The PDK used here is ASAP7 with modified .lib files: the timing, capacitance and power values were changed, while the .lef, .gds and wire RC files are unchanged. All results below are for the modified .lib, and differ from what the original PDK gives.

[src/rtl/sr_latch_ctrl.sv]
// sr_latch_ctrl: command sequencer for a gated SR latch.
// Takes set/clear requests and drives the latch through setup, an En pulse, hold and settle.
// Then reads Q/notQ back through 2-flop synchronizers and returns the observed value plus a fault flag.
module sr_latch_ctrl #(
  parameter int EN_CYCLES     = 2,
  parameter int HOLD_CYCLES   = 1,
  parameter int SETTLE_CYCLES = 3,
  parameter int CNT_W         = 3
) (
  input  logic       Clk,
  input  logic       notRst,
  input  logic       ReqValid,
  output logic       ReqReady,
  input  logic       ReqSet,
  output logic       RespValid,
  input  logic       RespReady,
  output logic       RespQ,
  output logic       RespErr,
  output logic [7:0] ErrCnt,
  output logic       En,
  output logic       S,
  output logic       R,
  input  logic       Q,
  input  logic       notQ
);

  // Reject parameter sets the sequencer cannot honour.
  if (EN_CYCLES < 1) begin : gBadEn
    $error("EN_CYCLES must be >= 1");
  end
  if (HOLD_CYCLES < 1) begin : gBadHold
    $error("HOLD_CYCLES must be >= 1");
  end
  if (SETTLE_CYCLES < 3) begin : gBadSettle
    $error("SETTLE_CYCLES must be >= 3 to cover the synchronizer");
  end
  if ((EN_CYCLES - 1) >= (1 << CNT_W) || (HOLD_CYCLES - 1) >= (1 << CNT_W) ||
      (SETTLE_CYCLES - 1) >= (1 << CNT_W)) begin : gBadCnt
    $error("CNT_W too narrow for the phase lengths");
  end

  localparam logic [CNT_W-1:0] EN_LOAD     = CNT_W'(EN_CYCLES - 1);
  localparam logic [CNT_W-1:0] HOLD_LOAD   = CNT_W'(HOLD_CYCLES - 1);
  localparam logic [CNT_W-1:0] SETTLE_LOAD = CNT_W'(SETTLE_CYCLES - 1);

  typedef enum logic [2:0] {
    IDLE   = 3'd0,
    SETUP  = 3'd1,
    PULSE  = 3'd2,
    HOLD   = 3'd3,
    SETTLE = 3'd4,
    RESP   = 3'd5
  } stateT;

  stateT            stateReg, stateNext;
  logic [CNT_W-1:0] cntReg, cntNext;
  logic             cmdReg, cmdNext;
  logic             enReg, enNext;
  logic             sReg, sNext;
  logic             rReg, rNext;
  logic             reqReadyReg, reqReadyNext;
  logic             respValidReg, respValidNext;
  logic             respQReg, respQNext;
  logic             respErrReg, respErrNext;
  logic [7:0]       errCntReg, errCntNext;
  logic             qMeta, qSync, nqMeta, nqSync;
  logic             errNow;

  // Two-flop synchronizers for the asynchronous latch outputs.
  always_ff @(posedge Clk or negedge notRst) begin
    if (!notRst) begin
      qMeta  <= 1'b0;
      qSync  <= 1'b0;
      nqMeta <= 1'b0;
      nqSync <= 1'b0;
    end else begin
      qMeta  <= Q;
      qSync  <= qMeta;
      nqMeta <= notQ;
      nqSync <= nqMeta;
    end
  end

  // Fault verdict for the value currently seen through the synchronizers.
  assign errNow = (qSync == nqSync) | (qSync != cmdReg);

  // Next-state and next-output logic; every latch-facing output is a flop.
  always_comb begin
    stateNext     = stateReg;
    cntNext       = cntReg;
    cmdNext       = cmdReg;
    enNext        = enReg;
    sNext         = sReg;
    rNext         = rReg;
    respValidNext = respValidReg;
    respQNext     = respQReg;
    respErrNext   = respErrReg;
    errCntNext    = errCntReg;
    unique case (stateReg)
      IDLE: begin
        if (ReqValid && reqReadyReg) begin
          stateNext = SETUP;
          cmdNext   = ReqSet;
          sNext     = ReqSet;
          rNext     = ~ReqSet;
          enNext    = 1'b0;
          cntNext   = '0;
        end
      end
      SETUP: begin
        stateNext = PULSE;
        enNext    = 1'b1;
        cntNext   = EN_LOAD;
      end
      PULSE: begin
        if (cntReg == '0) begin
          stateNext = HOLD;
          enNext    = 1'b0;
          cntNext   = HOLD_LOAD;
        end else begin
          cntNext = cntReg - 1'b1;
        end
      end
      HOLD: begin
        if (cntReg == '0) begin
          stateNext = SETTLE;
          sNext     = 1'b0;
          rNext     = 1'b0;
          cntNext   = SETTLE_LOAD;
        end else begin
          cntNext = cntReg - 1'b1;
        end
      end
      SETTLE: begin
        if (cntReg == '0) begin
          stateNext     = RESP;
          respValidNext = 1'b1;
          respQNext     = qSync;
          respErrNext   = errNow;
          if (errNow && (errCntReg != 8'd255)) begin
            errCntNext = errCntReg + 8'd1;
          end
        end else begin
          cntNext = cntReg - 1'b1;
        end
      end
      RESP: begin
        if (RespReady) begin
          stateNext     = IDLE;
          respValidNext = 1'b0;
        end
      end
      default: begin
        stateNext     = IDLE;
        enNext        = 1'b0;
        sNext         = 1'b0;
        rNext         = 1'b0;
        respValidNext = 1'b0;
      end
    endcase
    reqReadyNext = (stateNext == IDLE);
  end

  // State and registered outputs; reset drops the latch drive immediately.
  always_ff @(posedge Clk or negedge notRst) begin
    if (!notRst) begin
      stateReg     <= IDLE;
      cntReg       <= '0;
      cmdReg       <= 1'b0;
      enReg        <= 1'b0;
      sReg         <= 1'b0;
      rReg         <= 1'b0;
      reqReadyReg  <= 1'b0;
      respValidReg <= 1'b0;
      respQReg     <= 1'b0;
      respErrReg   <= 1'b0;
      errCntReg    <= 8'd0;
    end else begin
      stateReg     <= stateNext;
      cntReg       <= cntNext;
      cmdReg       <= cmdNext;
      enReg        <= enNext;
      sReg         <= sNext;
      rReg         <= rNext;
      reqReadyReg  <= reqReadyNext;
      respValidReg <= respValidNext;
      respQReg     <= respQNext;
      respErrReg   <= respErrNext;
      errCntReg    <= errCntNext;
    end
  end

  assign ReqReady  = reqReadyReg;
  assign RespValid = respValidReg;
  assign RespQ     = respQReg;
  assign RespErr   = respErrReg;
  assign ErrCnt    = errCntReg;
  assign En        = enReg;
  assign S         = sReg;
  assign R         = rReg;

endmodule

[config.mk]
export PLATFORM = asap7
export DESIGN_NAME = sr_latch_ctrl
export DESIGN_NICKNAME = d
export VERILOG_FILES = /design/src/rtl/sr_latch_ctrl.sv
export SDC_FILE = /design/constraint.sdc
export NUM_CORES = 1
export LEC_CHECK = 0
export BC_NLDM_LIB_FILES = /design/modified/asap7sc7p5t_AO_RVT_FF_nldm_211120.lib /design/modified/asap7sc7p5t_INVBUF_RVT_FF_nldm_220122.lib /design/modified/asap7sc7p5t_OA_RVT_FF_nldm_211120.lib /design/modified/asap7sc7p5t_SIMPLE_RVT_FF_nldm_211120.lib /design/modified/asap7sc7p5t_SEQ_RVT_FF_nldm_220123.lib
export BUFFER_PORTS_ARGS = -buffer_cell BUFx4_ASAP7_75t_R
export CAP_MARGIN = 30
export CORE_ASPECT_RATIO = 2
export CORE_MARGIN = 0.5
export CORE_UTILIZATION = 29
export CORNER = BC
export CTS_CLUSTER_DIAMETER = 20
export DETAILED_ROUTE_END_ITERATION = 10
export GPL_ROUTABILITY_DRIVEN = 0
export MAX_ROUTING_LAYER = M5
export PLACE_DENSITY_LB_ADDON = 0.3
export SYNTH_ARGS = -nofsm -noshare
export SYNTH_HDL_FRONTEND = slang
export SYNTH_SLANG_ARGS = --single-unit
[constraint.sdc]
# times in ps, capacitances in fF
create_clock -name Clk -period 430 [get_ports Clk]
set_clock_uncertainty 20 [all_clocks]
set_input_delay 21.5 -clock Clk [delete_from_list [all_inputs] [get_ports Clk]]
set_output_delay 21.5 -clock Clk [all_outputs]
set_load 5 [all_outputs]
[asap7_excerpts/config.mk]
# Some lines of asap7/config.mk
# A value set with ?= is a default, which the design's own settings replace.
export DONT_USE_CELLS          = *x1p*_ASAP7* *xp*_ASAP7*
export DONT_USE_CELLS          += SDF* ICG*
export PLACE_DENSITY ?= 0.60
export MIN_ROUTING_LAYER       ?= M2
export MIN_CLK_ROUTING_LAYER   ?= M4
export MAX_ROUTING_LAYER       ?= M7
[asap7_excerpts/tech.lef]
# Some lines of asap7/lef/asap7_tech_1x_201209.lef
LAYER M1
  TYPE ROUTING ;
  DIRECTION VERTICAL ;
  PITCH 0.036 ;
  WIDTH 0.018 ;
END M1
LAYER M2
  TYPE ROUTING ;
  DIRECTION HORIZONTAL ;
  WIDTH 0.018 ;
  PITCH 0.045 0.036 ;
END M2
LAYER M3
  TYPE ROUTING ;
  DIRECTION VERTICAL ;
  PITCH 0.036 ;
  WIDTH 0.018 ;
END M3
LAYER M4
  TYPE ROUTING ;
  DIRECTION HORIZONTAL ;
  PITCH 0.048 ;
  WIDTH 0.024 ;
END M4
LAYER M5
  TYPE ROUTING ;
  DIRECTION VERTICAL ;
  PITCH 0.048 ;
  WIDTH 0.024 ;
END M5
LAYER M6
  TYPE ROUTING ;
  DIRECTION HORIZONTAL ;
  PITCH 0.064 ;
  WIDTH 0.032 ;
END M6
LAYER M7
  TYPE ROUTING ;
  DIRECTION VERTICAL ;
  PITCH 0.064 ;
  WIDTH 0.032 ;
  TYPE ROUTING ;
  DIRECTION VERTICAL ;
END M7
# Some lines of asap7/lef/asap7sc7p5t_28_R_1x_220121a.lef
SITE asap7sc7p5t
  CLASS CORE ;
  SIZE 0.054 BY 0.270 ;
END asap7sc7p5t
[asap7_excerpts/setRC.tcl]
# Some lines of asap7/setRC.tcl
# Resistance in kohm and capacitance in fF, per um of wire. Final timing uses extracted values instead.
set_layer_rc -layer M2 -resistance 4.62311E-02 -capacitance 1.84542E-01
set_layer_rc -layer M3 -resistance 3.63251E-02 -capacitance 1.53955E-01
set_layer_rc -layer M4 -resistance 2.03083E-02 -capacitance 1.89434E-01
set_layer_rc -layer M5 -resistance 1.93005E-02 -capacitance 1.71593E-01
set_layer_rc -layer M6 -resistance 1.18619E-02 -capacitance 1.76146E-01
set_layer_rc -layer M7 -resistance 1.25311E-02 -capacitance 1.47030E-01
set_wire_rc -signal -resistance 3.23151E-02 -capacitance 1.73323E-01
set_wire_rc -clock -resistance 5.13971E-02 -capacitance 1.44549E-01
[asap7_excerpts/modified/cells.lib]
/* Modified .lib (not the original ASAP7 values) */
/* Excerpt of the modified library that the flow read. Cells: for some kinds of gate, the type with
   the most total area after synthesis (run 1). Some cells of the worst setup path after layout (run
   1) are included. Delay tables are given for some arcs of that path, cut to the rows and columns
   near its slews and loads. The other tables are samples, cut to their first index points. All
   files have the units and conditions of the first. Everything else is left out. */
/* /design/modified/asap7sc7p5t_AO_RVT_FF_nldm_211120.lib (modified) */
library (asap7sc7p5t_AO_RVT_FF_nldm_211120) {
  delay_model : table_lookup;
  capacitive_load_unit (1,ff);
  leakage_power_unit : "1pW";
  time_unit : "1ps";
  voltage_unit : "1V";
  nom_voltage : 0.77;
  lu_table_template (delay_template_7x7_x1) {
    variable_1 : input_net_transition;
    variable_2 : total_output_net_capacitance;
  }
  cell (AO21x1_ASAP7_75t_R) {
    area : 0.08748;
    leakage_power () {
      value : 125.483;
    }
    pin (Y) {
      direction : output;
      function : "(A1 * A2) + (B)";
      max_capacitance : 46.08;
      timing () {
        related_pin : "A1";
        timing_sense : positive_unate;
        timing_type : combinational;
        cell_rise (delay_template_7x7_x1) {
          index_1 ("5, 10, 20");
          index_2 ("0.72, 1.44, 2.88");
          values ( \
            "18.4582, 21.8634, 27.9626", \
            "19.7725, 23.1833, 29.2743", \
            "21.9486, 25.4217, 31.5776" \
          );
        }
      }
    }
    pin (A1) {
      direction : input;
      capacitance : 0.78121;
      rise_capacitance : 0.78121;
      fall_capacitance : 0.770612;
    }
    pin (A2) {
      direction : input;
      capacitance : 0.799058;
      rise_capacitance : 0.799058;
      fall_capacitance : 0.798841;
    }
    pin (B) {
      direction : input;
      capacitance : 0.799423;
      rise_capacitance : 0.789791;
      fall_capacitance : 0.799423;
    }
  }
}
/* /design/modified/asap7sc7p5t_INVBUF_RVT_FF_nldm_220122.lib (modified) */
library (asap7sc7p5t_INVBUF_RVT_FF_nldm_211120) {
  lu_table_template (delay_template_7x7_x1) {
    variable_1 : input_net_transition;
    variable_2 : total_output_net_capacitance;
  }
  power_lut_template (power_template_7x7_x1) {
    variable_1 : input_transition_time;
    variable_2 : total_output_net_capacitance;
  }
  cell (BUFx6f_ASAP7_75t_R) {
    area : 0.1458;
    leakage_power () {
      value : 331.381;
    }
    pin (Y) {
      direction : output;
      function : "A";
      max_capacitance : 184.32;
      timing () {
        related_pin : "A";
        timing_sense : positive_unate;
        timing_type : combinational;
        cell_rise (delay_template_7x7_x1) {
          index_1 ("5, 10");
          index_2 ("2.88, 5.76");
          values ( \
            "16.3222, 18.8023", \
            "18.6226, 21.0901" \
          );
        }
      }
    }
    pin (A) {
      direction : input;
      capacitance : 1.3065;
      rise_capacitance : 1.3065;
      fall_capacitance : 1.30303;
    }
  }
  cell (INVx1_ASAP7_75t_R) {
    area : 0.04374;
    leakage_power () {
      value : 35.8778;
    }
    pin (Y) {
      direction : output;
      function : "!A";
      max_capacitance : 46.08;
      timing () {
        related_pin : "A";
        timing_sense : negative_unate;
        timing_type : combinational;
        cell_rise (delay_template_7x7_x1) {
          index_1 ("5, 10");
          index_2 ("0.72, 1.44");
          values ( \
            "6.94988, 9.59248", \
            "8.92764, 11.8428" \
          );
        }
      }
      internal_power () {
        related_pin : "A";
        rise_power (power_template_7x7_x1) {
          index_1 ("5, 10");
          index_2 ("0.72, 1.44, 2.88");
          values ( \
            "0.202948, 0.209018, 0.213998", \
            "0.195404, 0.199057, 0.202755" \
          );
        }
      }
    }
    pin (A) {
      direction : input;
      capacitance : 0.64953;
      rise_capacitance : 0.649494;
      fall_capacitance : 0.64953;
    }
  }
}
/* /design/modified/asap7sc7p5t_OA_RVT_FF_nldm_211120.lib (modified) */
library (asap7sc7p5t_OA_RVT_FF_nldm_211120) {
  lu_table_template (delay_template_7x7_x1) {
    variable_1 : input_net_transition;
    variable_2 : total_output_net_capacitance;
  }
  cell (OA21x2_ASAP7_75t_R) {
    area : 0.10206;
    leakage_power () {
      value : 162.198;
    }
    pin (Y) {
      direction : output;
      function : "(A1 * B) + (A2 * B)";
      max_capacitance : 92.16;
      timing () {
        related_pin : "A1";
        timing_sense : positive_unate;
        timing_type : combinational;
        cell_rise (delay_template_7x7_x1) {
          index_1 ("5, 10");
          index_2 ("1.44, 2.88");
          values ( \
            "15.9379, 18.5166", \
            "17.4271, 20.0065" \
          );
        }
      }
    }
    pin (A1) {
      direction : input;
      capacitance : 0.760579;
      rise_capacitance : 0.750448;
      fall_capacitance : 0.760579;
    }
    pin (A2) {
      direction : input;
      capacitance : 0.797643;
      rise_capacitance : 0.797643;
      fall_capacitance : 0.797558;
    }
    pin (B) {
      direction : input;
      capacitance : 0.782675;
      rise_capacitance : 0.782675;
      fall_capacitance : 0.77398;
    }
  }
}
/* /design/modified/asap7sc7p5t_SIMPLE_RVT_FF_nldm_211120.lib (modified) */
library (asap7sc7p5t_SIMPLE_RVT_FF_nldm_250407) {
  lu_table_template (delay_template_7x7) {
    variable_1 : input_net_transition;
    variable_2 : total_output_net_capacitance;
  }
  power_lut_template (power_template_7x7) {
    variable_1 : input_transition_time;
    variable_2 : total_output_net_capacitance;
  }
  cell (AND3x1_ASAP7_75t_R) {
    area : 0.08748;
    cell_leakage_power : 69.6409;
    leakage_power () {
      value : 69.6409;
    }
    pin (Y) {
      direction : output;
      function : "(A * B * C)";
      max_capacitance : 46.08;
      timing () {
        related_pin : "A";
        timing_sense : positive_unate;
        timing_type : combinational;
        cell_rise (delay_template_7x7) {
          index_1 ("5, 10, 20");
          index_2 ("0.72, 1.44, 2.88");
          values ( \
            "25.3344, 29.4518, 36.4827", \
            "27.3541, 31.4486, 38.4686", \
            "31.3576, 35.4737, 42.5157" \
          );
        }
      }
      internal_power () {
        related_pin : "C";
        rise_power (power_template_7x7) {
          index_1 ("5, 10, 20");
          index_2 ("0.72, 1.44");
          values ( \
            "0.322291, 0.331044", \
            "0.312788, 0.321446", \
            "0.303971, 0.309635" \
          );
        }
      }
    }
    pin (A) {
      direction : input;
      capacitance : 0.607589;
      rise_capacitance : 0.606752;
      fall_capacitance : 0.607589;
    }
    pin (B) {
      direction : input;
      capacitance : 0.569576;
      rise_capacitance : 0.569576;
      fall_capacitance : 0.559187;
    }
    pin (C) {
      direction : input;
      capacitance : 0.600238;
      rise_capacitance : 0.600238;
      fall_capacitance : 0.589135;
    }
  }
  cell (NAND2x1_ASAP7_75t_R) {
    area : 0.08748;
    cell_leakage_power : 107.344;
    leakage_power () {
      value : 107.344;
    }
    pin (Y) {
      direction : output;
      function : "(!A) + (!B)";
      max_capacitance : 46.08;
      timing () {
        related_pin : "A";
        timing_sense : negative_unate;
        timing_type : combinational;
        cell_rise (delay_template_7x7) {
          index_1 ("5, 10");
          index_2 ("0.72, 1.44");
          values ( \
            "8.84063, 11.1232", \
            "10.7091, 13.0053" \
          );
        }
      }
    }
    pin (A) {
      direction : input;
      capacitance : 1.0574;
      rise_capacitance : 1.0574;
      fall_capacitance : 1.0244;
    }
    pin (B) {
      direction : input;
      capacitance : 1.05894;
      rise_capacitance : 1.05736;
      fall_capacitance : 1.05894;
    }
  }
  cell (NOR2x1_ASAP7_75t_R) {
    area : 0.08748;
    cell_leakage_power : 58.2586;
    leakage_power () {
      value : 58.2586;
    }
    pin (Y) {
      direction : output;
      function : "(!A * !B)";
      max_capacitance : 46.08;
    }
    pin (A) {
      direction : input;
      capacitance : 1.11123;
      rise_capacitance : 1.07381;
      fall_capacitance : 1.11123;
    }
    pin (B) {
      direction : input;
      capacitance : 1.12627;
      rise_capacitance : 1.12627;
      fall_capacitance : 1.12427;
    }
  }
  cell (NOR3x1_ASAP7_75t_R) {
    area : 0.16038;
    pin (Y) {
      direction : output;
      function : "(!A * !B * !C)";
      max_capacitance : 46.08;
      timing () {
        related_pin : "B";
        timing_sense : negative_unate;
        timing_type : combinational;
        cell_rise (delay_template_7x7) {
          index_1 ("20, 40, 80");
          index_2 ("2.88, 5.76");
          values ( \
            "32.5339, 46.5338", \
            "38.9011, 54.8425", \
            "47.5461, 67.0512" \
          );
        }
      }
    }
    pin (A) {
      direction : input;
      capacitance : 1.46393;
      rise_capacitance : 1.46393;
      fall_capacitance : 1.45913;
    }
    pin (B) {
      direction : input;
      capacitance : 1.42442;
      rise_capacitance : 1.37416;
      fall_capacitance : 1.42442;
    }
    pin (C) {
      direction : input;
      capacitance : 1.38434;
      rise_capacitance : 1.32862;
      fall_capacitance : 1.38434;
    }
  }
  cell (OR2x6_ASAP7_75t_R) {
    area : 0.17496;
    pin (Y) {
      direction : output;
      function : "(A) + (B)";
      max_capacitance : 184.32;
      timing () {
        related_pin : "A";
        timing_sense : positive_unate;
        timing_type : combinational;
        cell_fall (delay_template_7x7) {
          index_1 ("40, 80, 160, 320");
          index_2 ("2.88, 5.76, 11.52");
          values ( \
            "34.1548, 36.666, 40.7441", \
            "43.0861, 45.6979, 49.9174", \
            "55.4353, 58.2868, 62.8051", \
            "72.565, 75.7012, 80.7584" \
          );
        }
      }
    }
    pin (A) {
      direction : input;
      capacitance : 1.04618;
      rise_capacitance : 1.04618;
      fall_capacitance : 1.04533;
    }
    pin (B) {
      direction : input;
      capacitance : 1.04172;
      rise_capacitance : 1.01837;
      fall_capacitance : 1.04172;
    }
  }
  cell (OR4x1_ASAP7_75t_R) {
    area : 0.10206;
    cell_leakage_power : 83.9968;
    leakage_power () {
      value : 83.9968;
    }
    pin (Y) {
      direction : output;
      function : "(A) + (B) + (C) + (D)";
      max_capacitance : 46.08;
    }
    pin (A) {
      direction : input;
      capacitance : 0.617514;
      rise_capacitance : 0.617514;
      fall_capacitance : 0.616057;
    }
    pin (B) {
      direction : input;
      capacitance : 0.576826;
      rise_capacitance : 0.566015;
      fall_capacitance : 0.576826;
    }
    pin (C) {
      direction : input;
      capacitance : 0.575594;
      rise_capacitance : 0.563686;
      fall_capacitance : 0.575594;
    }
    pin (D) {
      direction : input;
      capacitance : 0.592616;
      rise_capacitance : 0.57967;
      fall_capacitance : 0.592616;
    }
  }
  cell (TIEHIx1_ASAP7_75t_R) {
    area : 0.04374;
    cell_leakage_power : 1.65186;
    leakage_power () {
      value : 1.65186;
    }
    pin (H) {
      direction : output;
      function : "1";
    }
  }
  cell (XNOR2x2_ASAP7_75t_R) {
    area : 0.16038;
    cell_leakage_power : 294.837;
    leakage_power () {
      value : 294.837;
    }
    pin (Y) {
      direction : output;
      function : "(A * B) + (!A * !B)";
      max_capacitance : 92.16;
      timing () {
        related_pin : "B";
        timing_sense : non_unate;
        timing_type : combinational;
        cell_rise (delay_template_7x7) {
          index_1 ("20, 40, 80, 160");
          index_2 ("1.44, 2.88, 5.76");
          values ( \
            "25.6014, 27.9794, 32.2529", \
            "29.3832, 31.7636, 36.0393", \
            "34.8445, 37.2371, 41.5135", \
            "42.6674, 45.0808, 49.3729" \
          );
        }
      }
    }
    pin (A) {
      direction : input;
      capacitance : 1.52596;
      rise_capacitance : 1.51692;
      fall_capacitance : 1.52596;
    }
    pin (B) {
      direction : input;
      capacitance : 1.43022;
      rise_capacitance : 1.43022;
      fall_capacitance : 1.29469;
    }
  }
}
/* /design/modified/asap7sc7p5t_SEQ_RVT_FF_nldm_220123.lib (modified) */
library (asap7sc7p5t_SEQ_RVT_FF_nldm_220123) {
  lu_table_template (delay_template_7x7) {
    variable_1 : input_net_transition;
    variable_2 : total_output_net_capacitance;
  }
  power_lut_template (passive_power_template_7x1) {
    variable_1 : input_transition_time;
  }
  cell (DFFASRHQNx1_ASAP7_75t_R) {
    area : 0.37908;
    leakage_power () {
      value : 436.637;
    }
    pin (QN) {
      direction : output;
      function : "IQN";
      max_capacitance : 46.08;
      timing () {
        related_pin : "CLK";
        timing_sense : non_unate;
        timing_type : rising_edge;
        cell_fall (delay_template_7x7) {
          index_1 ("20, 40");
          index_2 ("2.88, 5.76, 11.52");
          values ( \
            "79.7146, 94.7388, 118.97", \
            "86.1693, 101.206, 125.451" \
          );
        }
      }
    }
    pin (CLK) {
      direction : input;
      capacitance : 0.558499;
      rise_capacitance : 0.558499;
      fall_capacitance : 0.558283;
      internal_power () {
        when : "(!D * !RESETN * !SETN * !QN)";
        rise_power (passive_power_template_7x1) {
          index_1 ("5, 10, 20");
          values ( \
            "0.47499, 0.468117, 0.46146" \
          );
        }
      }
    }
    pin (D) {
      direction : input;
      capacitance : 0.692006;
      rise_capacitance : 0.692006;
      fall_capacitance : 0.688767;
    }
    pin (RESETN) {
      direction : input;
      capacitance : 0.891229;
      rise_capacitance : 0.891229;
      fall_capacitance : 0.888336;
    }
    pin (SETN) {
      direction : input;
      capacitance : 1.29255;
      rise_capacitance : 1.28994;
      fall_capacitance : 1.29255;
    }
    ff (IQN,IQNN) {
      clear : "!SETN";
      clocked_on : "CLK";
      next_state : "!D";
      preset : "!RESETN";
    }
  }
}
(results with the modified .lib)
# After elaboration in Yosys (flattened, before gate mapping)
# Index checks and enable logic that the tools add are counted.
# W data, S select, Z words.
[totals] elab_cells=73 input_bits=7 out_inout_bits=15 ff_bits=26
[classes] n_mux=21 n_reduce_logical=16 n_eq_ne=14 n_bitwise=5 add_sub_neg=2
[ops] cell="$mux W3" count=9
[ops] cell="$pmux W3 S6" count=1
[ops] cell="$pmux W3 S5" count=1
[ops] cell="$reduce_and A3 Y1" count=5
[ops] cell="$ne A2 B2 Y1 const B" count=6
[ops] cell="$logic_not A3 Y1" count=3
[ops] cell="$pmux W1 S3" count=3
[ops] cell="$add A8 B1 Y8 const B" count=1
[ops] cell="$ne A8 B8 Y1 const B" count=1
[ops] cell="$reduce_or A4 Y1" count=2
[ops] cell="$eq A3 B2 Y1 const B" count=2
[ops] cell="$eq A3 B3 Y1 const B" count=2
[ops] cell="$mux W1" count=6
[ops] cell="$reduce_bool A5 Y1" count=1
[ops] cell="$not A1 Y1" count=4
[ops] cell="$pmux W1 S4" count=1
[ops] cell="$reduce_and A2 Y1" count=2
[ops] cell="$eq A3 B1 Y1 const B" count=1
[ops] cell="$reduce_or A3 Y1" count=1
[ops] cell="$sub A3 B1 Y3 const B" count=1
[ops] cell="$logic_and A1 B1 Y1" count=2
[ops] cell="$eq A1 B1 Y1" count=1
[ops] cell="$ne A1 B1 Y1" count=1
[ops] cell="$or A1 B1 Y1" count=1

# Longest topological paths before layout
# Gate-level depths: netlist (run 1).
[logic_depth] word_depth=4 depth_mapped=7 ltp_nobuf=5

# Worst setup path before layout (run 1)
# OpenSTA, ideal clock, no wires.
[synth_path] path_kind="register to register" startpoint="reg stateReg[1]" endpoint="reg errCntReg[5], in the netlist ErrCnt[5]" path_stages_with_launch=8 arrival_ps=254.4 synth_period_minus_slack_ps=301.7 n_path_buf=2 setup_slack_ps=128.3 t_required_ps=382.6 setup_ps=27.4 cell_sequence="DFFASRHQNx1 -> BUFx6f -> NAND2x2 -> OR2x6 -> OR4x1 -> BUFx6f -> OR5x1 -> AOI22x1"
[synth_between] elab_chain_cells=2
[synth_rtl] item="from (decl)" line_no="55" text="stateT stateReg, stateNext;"
[synth_rtl] item="from (signal assigned)" line_no="179" text="stateReg <= stateNext;"
[synth_rtl] item="$eq A3 B3 Y1" line_no="99" text="unique case (stateReg)"
[synth_rtl] item="$reduce_and A3 Y1 (no line)"
[synth_rtl] item="to (signal assigned)" line_no="189" text="errCntReg <= errCntNext;"
[synth_rtl] item="to (decl)" line_no="65" text="logic [7:0] errCntReg, errCntNext;"
# No other way between the ends.
# A chain may end at the register's enable or synchronous reset.

# Worst setup path in the final report (run 1)
[layout_path] startpoint="reg stateReg[2]" endpoint="reg errCntReg[1], in the netlist ErrCnt[1]"
# Same word-level chain as after synthesis.

# Use of the excerpt's cells after synthesis (run 1)
[synth_cell_usage] cell="DFFASRHQNx1" count=26 area_um2=9.856
[synth_cell_usage] cell="INVx1" count=28 area_um2=1.225
[synth_cell_usage] cell="AND3x1" count=9 area_um2=0.787
[synth_cell_usage] cell="AO21x1" count=8 area_um2=0.700
[synth_cell_usage] cell="XNOR2x2" count=4 area_um2=0.642
[synth_cell_usage] cell="OR4x1" count=6 area_um2=0.612
[synth_cell_usage] cell="NOR2x1" count=6 area_um2=0.525
[synth_cell_usage] cell="OA21x2" count=5 area_um2=0.510
[synth_cell_usage] cell="NOR3x1" count=3 area_um2=0.481
[synth_cell_usage] cell="BUFx6f" count=3 area_um2=0.437
[synth_cell_usage] cell="NAND2x1" count=2 area_um2=0.175
[synth_cell_usage] cell="OR2x6" count=1 area_um2=0.175
[synth_cell_usage] cell="TIEHIx1" count=1 area_um2=0.044
[synth_cell_usage] cell="other types (16)" count=32 area_um2=3.543
[synth_cell_usage] cell="total" count=134 area_um2=19.712

# Cell delays on the worst setup path of the routed design (run 1)
# Extracted parasitics: loads include the wires, and delays are computed at the effective capacitance, not at the whole load.
[layout_path_start] path_kind="register to register" launch_clock_arrival_ps=60.8
[layout_arcs] cell="DFFASRHQNx1" pins="CLK to QN" edges="rise to fall" wire_delay_in_ps=0.0 input_transition_ps=30.8 load_fF=7.74 arc_delay_ps=106.1 out_arrival_ps=166.9
[layout_arcs] cell="OR2x6" pins="A to Y" edges="fall to fall" wire_delay_in_ps=1.0 input_transition_ps=81.2 load_fF=3.99 arc_delay_ps=44.1 out_arrival_ps=212.1
[layout_arcs] cell="OR4x1" pins="B to Y" edges="fall to fall" wire_delay_in_ps=0.5 input_transition_ps=14.2 load_fF=11.17 arc_delay_ps=65.2 out_arrival_ps=277.8
[layout_arcs] cell="NOR3x1" pins="B to Y" edges="fall to rise" wire_delay_in_ps=1.5 input_transition_ps=78.4 load_fF=3.12 arc_delay_ps=48.7 out_arrival_ps=328.0
[layout_arcs] cell="XNOR2x2" pins="B to Y" edges="rise to rise" wire_delay_in_ps=0.2 input_transition_ps=64.9 load_fF=0.73 arc_delay_ps=31.6 out_arrival_ps=359.8
[layout_capture] arrival_ps=359.9 t_required_ps=453.7 setup_slack_ps=93.8

(results with the modified .lib)
==> results of run 1 <==
-- critical path, stage by stage, from the launching register on --
cell and delay (ps):
DFFASRHQNx1 106, OR2x6 44, OR4x1 65, NOR3x1 49, XNOR2x2 32
-- sequential cells by signal (all words and copies together), names as in the netlist --
register and cells:
qMeta 1, R 1, nqMeta 1, ReqReady 1, RespValid 1, ErrCnt 8, stateReg 3, RespQ 1
RespErr 1, nqSync 1, cmdReg 1, qSync 1, S 1, cntReg 3, En 1
-- layer usage --
layer	GRT usage (%)	share of wire, %	vias to the layer above
M2	10.6	37	777
M4	1.18	5.2	12
M7	-	0	-
M6	-	0	0
M1	-	-	536
M5	1.81	2.8	0
M3	10.4	54	63
-- logic make-up (layout without fill, tap and decap cells) --
group	count (synthesis)	after routing	synth area share, %
other	1	26	0.222
AND/OR/NAND/NOR	40	40	21.0
buffers and inverters	35	70	10.1
XOR/XNOR	4	4	3.25
flip-flops	26	26	50.0
AO/OA/AOI/OAI	28	28	15.5
-- stage by stage --
| stage | hold slack, ps | util (%) | setup WS (ps) | instances | power (mW) |
|---|---|---|---|---|---|
| floorplan | -24.9 | - | 128 | 159 | 0.376 |
| global placement | 10.4 | 37.1 | 103 | 261 | 0.410 |
| detailed placement | 10.4 | 37.1 | 101 | 261 | 0.410 |
| CTS | 2.50 | 39.3 | 94.7 | 280 | 0.460 |
| global route | 3.11 | 39.3 | 85.5 | 280 | 0.473 |
| finish | 3.71 | 39.3 | 93.8 | 280 | 0.458 |
-- worst min-delay path by stage --
| stage | from | end | depth (start not counted) |
|---|---|---|---|
| 2_1_floorplan | notRst | En | 0 |
| 3_3_place_gp | notQ | nqMeta | 1 |
| 3_5_place_dp | Q | qMeta | 1 |
| 4_1_cts | ReqSet | cmdReg | 4 |
| 5_1_grt | ReqSet | cmdReg | 4 |
| 6_report | ReqSet | cmdReg | 4 |
-- cells in the mapped netlist (4+ instances only) --
master / number
AO21x1: 8
XNOR2x2: 4
INVx1: 28
AO32x1: 4
OA21x2: 5
OR4x1: 6
NOR2x1: 6
DFFASRHQNx1: 26
AND3x1: 9
OR3x1: 4
-- final cells by class --
cell class                      count  area (µm²)
Sequential cell                    26        9.86
Tie cell                           26        1.14
Tap cell                           86        2.51
Fill cell                         362        40.7
Inverter                           28        1.22
Clock buffer                        4       0.423
Multi-Input combinational cell     72        7.83
Timing Repair Buffer               38        3.41
-- timing repair --
action                    in CTS  in global routing
hold buffers                  15                  0
setup buffers                  0                  0
hold endpoints to repair      34                  0
-- where the power goes --
group / leakage, nW / total, mW / internal (mW) / switching, mW
Clock: 0.400 / 0.0483 / 0.0189 / 0.0294
Sequential: 6.57 / 0.186 / 0.158 / 0.0276
Combinational: 11.3 / 0.224 / 0.101 / 0.122
==> impl_metrics.ini, run 1 <==
[critical_path]
worstPathArrival_ps = 360
cp.required_ps = 454
rr_startpoint = stateReg[2]
r2r_slack_ps = 94
crit_fanout = 10
start_kind = flop
r2r_end = ErrCnt[1]
startpoint = stateReg[2]
worstSetupEndpoint = ErrCnt[1]
crit_type = flop to flop
reg2reg_depth = 4
end_kind = flop

[layout]
nNetsFinal = 202
drive_above_1_share_pct = 30.9
final_common_cell = INVx1
stdcell_area_um2 = 26.4
area_growth_pct = 33.9
antennaDiodeCount = 0
mostFrequentLayoutCells = INVx1, DFFASRHQNx1, TIEHIx1

[routing]
drcViolationCount = 0
first_pass_iters = 2
vias = 1388
vias_per_cell = 4.96
drt_iter0_markers = 56
wl_m4_um = 17
routed_wl_um = 325
post_drt_wl_per_cell_um = 1.16
wl_m3_um = 176
postRouteAntennaNets = 0
drt-m2-wl_um = 121

[sta]
slew_headroom_pct = 59.0
period_share_pct = 78.2
period_minus_slack_ps = 336
finalSetupTns_ps = 0
setup_violations = 0
finalMaxSlewViolations = 0
rsz0062_at_grt = no
finalHoldViolCount = 0
worst_pin_slew_ps = 131
fmax_ghz = 2.97

[yosys]
synthDistinctLibCells = 29
synth.avg_cell_area_um2 = 0.147
yosys.area.top_type = DFFASRHQNx1
synth_area_leaders = DFFASRHQNx1, INVx1, AND3x1
yosysSeqAreaShare_pct = 50.0
syn_area_um2 = 19.7
synth_seq_cells = 26
synth-warning-count = 1
async_flop_share_pct = 100
synth.top_cell.area_share_pct = 50.0
synth_flop_cell = DFFASRHQNx1
synthCells = 134

[power]
p_leak_nw = 18.3
p_per_area_nw_per_um2 = 17400
ir_worst_vdd_uv = 7730

[global_route]
grt_pass1_wl_um = 544
track_usage_pct = 6.44
grt_max_degree = 27
overflow = 0
first_global_vias = 1324

[die]
core_area_um2 = 67.1
start_util_pct = 29.4
io_pins = 22
die_y_um = 12.7
rows = 43
die_area_um2 = 86.4
die_w_um = 6.83

[cts]
cts_made_buffers = 3
cts-root-buf = BUFx4
clk_latency_ps = 61
cts.sinks = 26
ctsResizeCount = 0
clock_path_buffers = 2
tritoncts = done
cts-htree-levels = 1
path_clk_slew_ps = 31

[worst_hold_path]
worstHoldPathType = input pin to flop

[placement]
io_buffers = 21
dp_hpwl_um = 242
place_area_um2 = 24.9

[run_status]
status = completed

[run]
maxCapViolCount = 0
Note: power is estimated with default switching activity, not from simulation.
==> run 2: changes to the inputs <==
--- a/config.mk
+++ b/config.mk
@@ -5,6 +5,7 @@
 export SDC_FILE = /design/constraint.sdc
 export NUM_CORES = 1
 export LEC_CHECK = 0
+export ABC_AREA = 1
 export BC_NLDM_LIB_FILES = /design/modified/asap7sc7p5t_AO_RVT_FF_nldm_211120.lib /design/modified/asap7sc7p5t_INVBUF_RVT_FF_nldm_220122.lib /design/modified/asap7sc7p5t_OA_RVT_FF_nldm_211120.lib /design/modified/asap7sc7p5t_SIMPLE_RVT_FF_nldm_211120.lib /design/modified/asap7sc7p5t_SEQ_RVT_FF_nldm_220123.lib
 export BUFFER_PORTS_ARGS = -buffer_cell BUFx4_ASAP7_75t_R
 export CAP_MARGIN = 30
==> constraint.sdc (replaced) <==
# times in ps, capacitances in fF
create_clock -name Clk -period 300 [get_ports Clk]
set_clock_uncertainty 20 [all_clocks]
set_input_delay 15 -clock Clk [delete_from_list [all_inputs] [get_ports Clk]]
set_output_delay 15 -clock Clk [all_outputs]
set_load 5 [all_outputs]
(results with the modified .lib)
==> impl_metrics.ini, run 2 <==
[power]
seq_power_share_pct = 30.3
p_per_area_nw_per_um2 = 25600
comb_power_share_pct = 61.0
power.internal_mw = 0.450
switching_share_pct = 44.5
p_sw_mw = 0.361
p_clk_share_pct = 8.6
p_leak_nw = 25.6
ir_worst_vdd_uv = 3540
power.total_mw = 0.811

[cts]
cts.sinks = 26
tritoncts = done
cts_made_buffers = 3
cts-htree-levels = 1
cts-root-buf = BUFx4
clk_latency_ps = 62
path_clk_slew_ps = 31
clock_path_buffers = 2

[critical_path]
worstPathArrival_ps = 313
crit_type = flop to flop
cp_num_buf_inv = 6
r2r_end = stateReg[0]
start_kind = flop
crit_fanout = 6
startpoint = stateReg[0]
end_kind = flop
cp.required_ps = 327
reg2reg_depth = 10
cp_cell_sequence = BUFx6f, INVx2, NAND2x1, INVx1, NAND2x1, OAI22x1, BUFx2, INVx1, NAND3x1, BUFx2
slowest_delay_ps = 73
path_depth = 10
rr_startpoint = stateReg[0]
worstSetupEndpoint = stateReg[0]
crit_slowest_cell = DFFASRHQNx1
cp_top_family = buffers and inverters
r2r_slack_ps = 13

[global_route]
grt_pass1_wl_um = 682
first_global_vias = 1555
track_usage_pct = 7.67
grt_max_degree = 27
overflow = 0

[yosys]
synth_flop_cell = DFFASRHQNx1
syn_area_um2 = 23.1
synth_area_leaders = DFFASRHQNx1, NAND2x1, OAI21x1
synth.avg_cell_area_um2 = 0.141
synth-warning-count = 1
synthCells = 164
async_flop_share_pct = 100
synth.top_cell.area_share_pct = 42.8
yosys.area.top_type = DFFASRHQNx1
synth_seq_cells = 26
yosys-top-cells-count = INVx1, NAND2x1, DFFASRHQNx1
yosysSeqAreaShare_pct = 42.8
yosysMostFrequentCell = INVx1
synthDistinctLibCells = 28

[routing]
first_pass_iters = 3
postRouteAntennaNets = 0
routed_wl_um = 406
drt_iter0_markers = 27
post_drt_wl_per_cell_um = 1.20
vias_per_cell = 4.38
drcViolationCount = 0
vias = 1477

[layout]
antennaDiodeCount = 0
nNetsFinal = 253
final_common_cell = INVx1
area_growth_pct = 37.5
drive_above_1_share_pct = 39.6
mostFrequentLayoutCells = INVx1, NAND2x1, DFFASRHQNx1, TIEHIx1, BUFx4
fillers = 418
fin_cells = 337
stdcell_area_um2 = 31.7
largest_reg_flops = 8

[run]
maxCapViolCount = 0

[placement]
dpl.cell_count = 312
io_buffers = 21
dp_hpwl_um = 328
place_area_um2 = 29.7

[sta]
finalHoldViolCount = 0
fmax_ghz = 3.49
period_share_pct = 95.6
worst_pin_slew_ps = 132
setup_violations = 0
period_minus_slack_ps = 287
rsz0062_at_grt = no
finalSetupTns_ps = 0
finalMaxSlewViolations = 0
slew_headroom_pct = 58.6

[run_status]
status = completed

[die]
core_area_um2 = 77.8
die_area_um2 = 99.4
io_pins = 22
rows = 46
start_util_pct = 29.6
die_y_um = 13.6
die_w_um = 7.30

[worst_hold_path]
worstHoldPathType = input pin to async pin
-- run 2: final cells by class --
class	instances	area, µm²	share of cell area, %
Clock buffer	4	0.423	1.33
Sequential cell	26	9.86	31.1
Multi-Input combinational cell	88	10.2	32.1
Tie cell	26	1.14	3.59
Inverter	46	2.42	7.64
Timing Repair Buffer	55	5.00	15.8
Tap cell	92	2.68	8.46
-- run 2: logic make-up (layout without fill, tap and decap cells) --
kind of cell | Yosys count | after routing | share of synthesized area (%)
AOI/OAI and AO/OA | 28 | 28 | 13.9
xor gates and xnor gates | 6 | 6 | 4.17
buffers and inverters | 49 | 105 | 12.9
DFF | 26 | 26 | 42.8
other | 1 | 26 | 0.190
and+or+nand+nor | 54 | 54 | 26.1
-- run 2: worst min-delay path by stage --
stage / start / endpoint / slack [ps] / cells after the start
6_report: notRst / En / 3 / 4
5_1_grt: Q / qMeta / 5 / 5
4_1_cts: notRst / En / 4 / 4
3_5_place_dp: notQ / nqMeta / 4 / 1
3_3_place_gp: notQ / nqMeta / 4 / 1
2_1_floorplan: notRst / En / -31 / 0
-- run 2: what timing repair did --
action,CTS,global route
setup buffers,0,1
resized for setup,0,0
setup endpoints to repair,0,5
hold buffers,20,0
hold endpoints to repair,37,0
-- run 2: per-layer routing --
| layer | share of wire [%] | wire (µm) | global-route usage, % |
|---|---|---|---|
| M3 | 64 | 259 | 15.1 |
| M7 | 0 | 0 | - |
| M2 | 29 | 118 | 9.04 |
| M5 | 4.2 | 17 | 2.75 |
| M6 | 0 | 0 | - |
| M4 | 2.2 | 9 | 0.920 |
-- run 2: power by group through the flow --
stage | sequential (mW) | combinational [mW] | clock, mW
after floorplan | 0.261 | 0.394 | 0
after global placement | 0.257 | 0.479 | 0
after detailed placement | 0.257 | 0.479 | 0
after CTS | 0.252 | 0.492 | 0.0727
after global routing | 0.248 | 0.520 | 0.0758
final | 0.246 | 0.495 | 0.0699
-- run 2: through the flow --
stage / hold slack (ps) / util [%] / setup slack [ps]
after detailed placement: 3.84 / 38.2 / 12.2
after global placement: 3.85 / 38.2 / 14.7
after CTS: 4.09 / 40.6 / 5.19
after floorplan: -31.4 / - / 10.4
final: 2.63 / 40.7 / 13.1
after global routing: 4.51 / 40.7 / 3.14
-- run 2: worst min-delay path, delay by kind of cell --
kind     cells  cell delay, ps
buf+inv      4             121
==> run 3: changes to the inputs <==
--- a/config.mk
+++ b/config.mk
@@ -7,7 +7,7 @@
 export LEC_CHECK = 0
 export ABC_AREA = 1
 export BC_NLDM_LIB_FILES = /design/modified/asap7sc7p5t_AO_RVT_FF_nldm_211120.lib /design/modified/asap7sc7p5t_INVBUF_RVT_FF_nldm_220122.lib /design/modified/asap7sc7p5t_OA_RVT_FF_nldm_211120.lib /design/modified/asap7sc7p5t_SIMPLE_RVT_FF_nldm_211120.lib /design/modified/asap7sc7p5t_SEQ_RVT_FF_nldm_220123.lib
-export BUFFER_PORTS_ARGS = -buffer_cell BUFx4_ASAP7_75t_R
+export BUFFER_PORTS_ARGS = -buffer_cell BUFx2_ASAP7_75t_R
 export CAP_MARGIN = 30
 export CORE_ASPECT_RATIO = 2
 export CORE_MARGIN = 0.5
(results with the modified .lib)
==> impl_metrics.ini, run 3 (synthesis gave the netlist of run 2 again) <==
[run_status]
status = completed

[global_route]
overflow = 0
grt_pass1_wl_um = 689
first_global_vias = 1608
track_usage_pct = 7.67
grt_max_degree = 27

[sta]
fmax_ghz = 3.44
setup_violations = 0
finalMaxSlewViolations = 0
worst_slack_ps = 9.55
period_share_pct = 96.8
rsz0062_at_grt = no
slew_headroom_pct = 58.5
worst_pin_slew_ps = 133
finalSetupTns_ps = 0
hold_ws_ps = 2.94
period_minus_slack_ps = 290
finalHoldViolCount = 0

[critical_path]
crit_type = flop to flop
worstPathArrival_ps = 314
slowest_delay_ps = 82
end_kind = flop
cp_cell_sequence = INVx1, OAI21x1, NAND2x1, NAND3x2, INVx4, OAI21x1, BUFx6f, OAI21x1
crit_slowest_cell = DFFASRHQNx1
cp.required_ps = 324
start_kind = flop
crit_fanout = 6
cp_common_cell = OAI21x1

[cts]
cts-root-buf = BUFx4
clock_path_buffers = 2
clk_latency_ps = 63
path_clk_slew_ps = 33
cts_made_buffers = 3
cts-htree-levels = 1
cts.sinks = 26
tritoncts = done

[routing]
drt_iter0_markers = 17
top_layer = M5
drcViolationCount = 0
vias_per_cell = 4.47
routed_wl_um = 413
wl_m3_um = 263
vias = 1541
post_drt_wl_per_cell_um = 1.20
wl_m4_um = 9
first_pass_iters = 2
drt-m2-wl_um = 122
postRouteAntennaNets = 0

[worst_hold_path]
worstHoldPathType = input pin to flop

[layout]
fin_cells = 345
antennaDiodeCount = 0
drive_above_1_share_pct = 41.5
area_growth_pct = 38.3
fillers = 400
nNetsFinal = 261
largest_reg_flops = 8
mostFrequentLayoutCells = BUFx2, INVx1, NAND2x1
final_common_cell = BUFx2

[die]
rows = 46
die_area_um2 = 99.4
start_util_pct = 29.6
die_y_um = 13.6
core_area_um2 = 77.8
die_w_um = 7.30
io_pins = 22

[run]
maxCapViolCount = 0

[power]
p_per_area_nw_per_um2 = 25500
ir_worst_vdd_uv = 4790
p_leak_nw = 26.1

[placement]
dpl.cell_count = 317
dp_hpwl_um = 338
pre_cts_slack_ps = 9.57
io_buffers = 21
## run 3: cell types whose count changed in the layout (fill, tap and decap cells not counted)
cell / delta
BUFx2: +23
BUFx4: -21
BUFx3: +3
BUFx6f: +2
INVx4: +1
## run 3: power by group
part           internal [mW]  switching, mW  total [mW]
sequential             0.225         0.0212       0.246
combinational          0.195          0.302       0.497
clock                 0.0235         0.0452      0.0687
## run 3: path summary, 6_finish.rpt
check | from | endpoint | slack (ps) | cells after the start
worst max-delay path | cmdReg | ErrCnt[4] | 10 | 8
worst min-delay path | ReqValid | cntReg[1] | 3 | 6
worst max register to register | cmdReg | ErrCnt[4] | 10 | 8
worst min register to register | nqMeta | nqSync | 29 | 1
max in group asynchronous | notRst | ErrCnt[7] | 218 | 5
min in group asynchronous | notRst | cntReg[0] | 9 | 5
## run 3: worst max-delay path: cells and delay by family (launching register included)
family | cells | cell delay, ps
DFF | 1 | 82
and+or+nand+nor | 2 | 37
buffers and inverters | 3 | 77
AOI/OAI and AO/OA | 3 | 53
## run 3: routing by layer
metal	global-route usage, %	vias up
M2	9.02	842
M7	-	-
M6	-	0
M4	1.01	18
M3	15.1	45
M1	-	636
M5	2.71	0
## run 3: cell type report
class | count | area [µm²] | share of cell area (%)
multi-input combinational | 88 | 10.2 | 31.9
sequential | 26 | 9.86 | 30.9
timing repair buffer | 63 | 5.21 | 16.3
tap | 92 | 2.68 | 8.42
inverter | 46 | 2.42 | 7.59
tie | 26 | 1.14 | 3.57
clock buffer | 3 | 0.306 | 0.961
clock inverter | 1 | 0.0875 | 0.274
## run 3: repair_timing
action                                  4_1_cts  5_1_grt
endpoints found under the setup margin        0        7
hold buffers                                 22        0
setup buffers                                 0        2
resized for setup                             0        1
hold endpoints to repair                     38        0
## run 3: per-stage QoR
step                instance area [µm²]  utilization (%)  power (mW)
global placement                   29.6             38.0       0.731
floorplan                          24.1                -       0.654
detailed placement                 29.6             38.0       0.731
finish                             31.9             41.0       0.812
global route                       31.9             41.0       0.843
CTS                                31.6             40.6       0.809
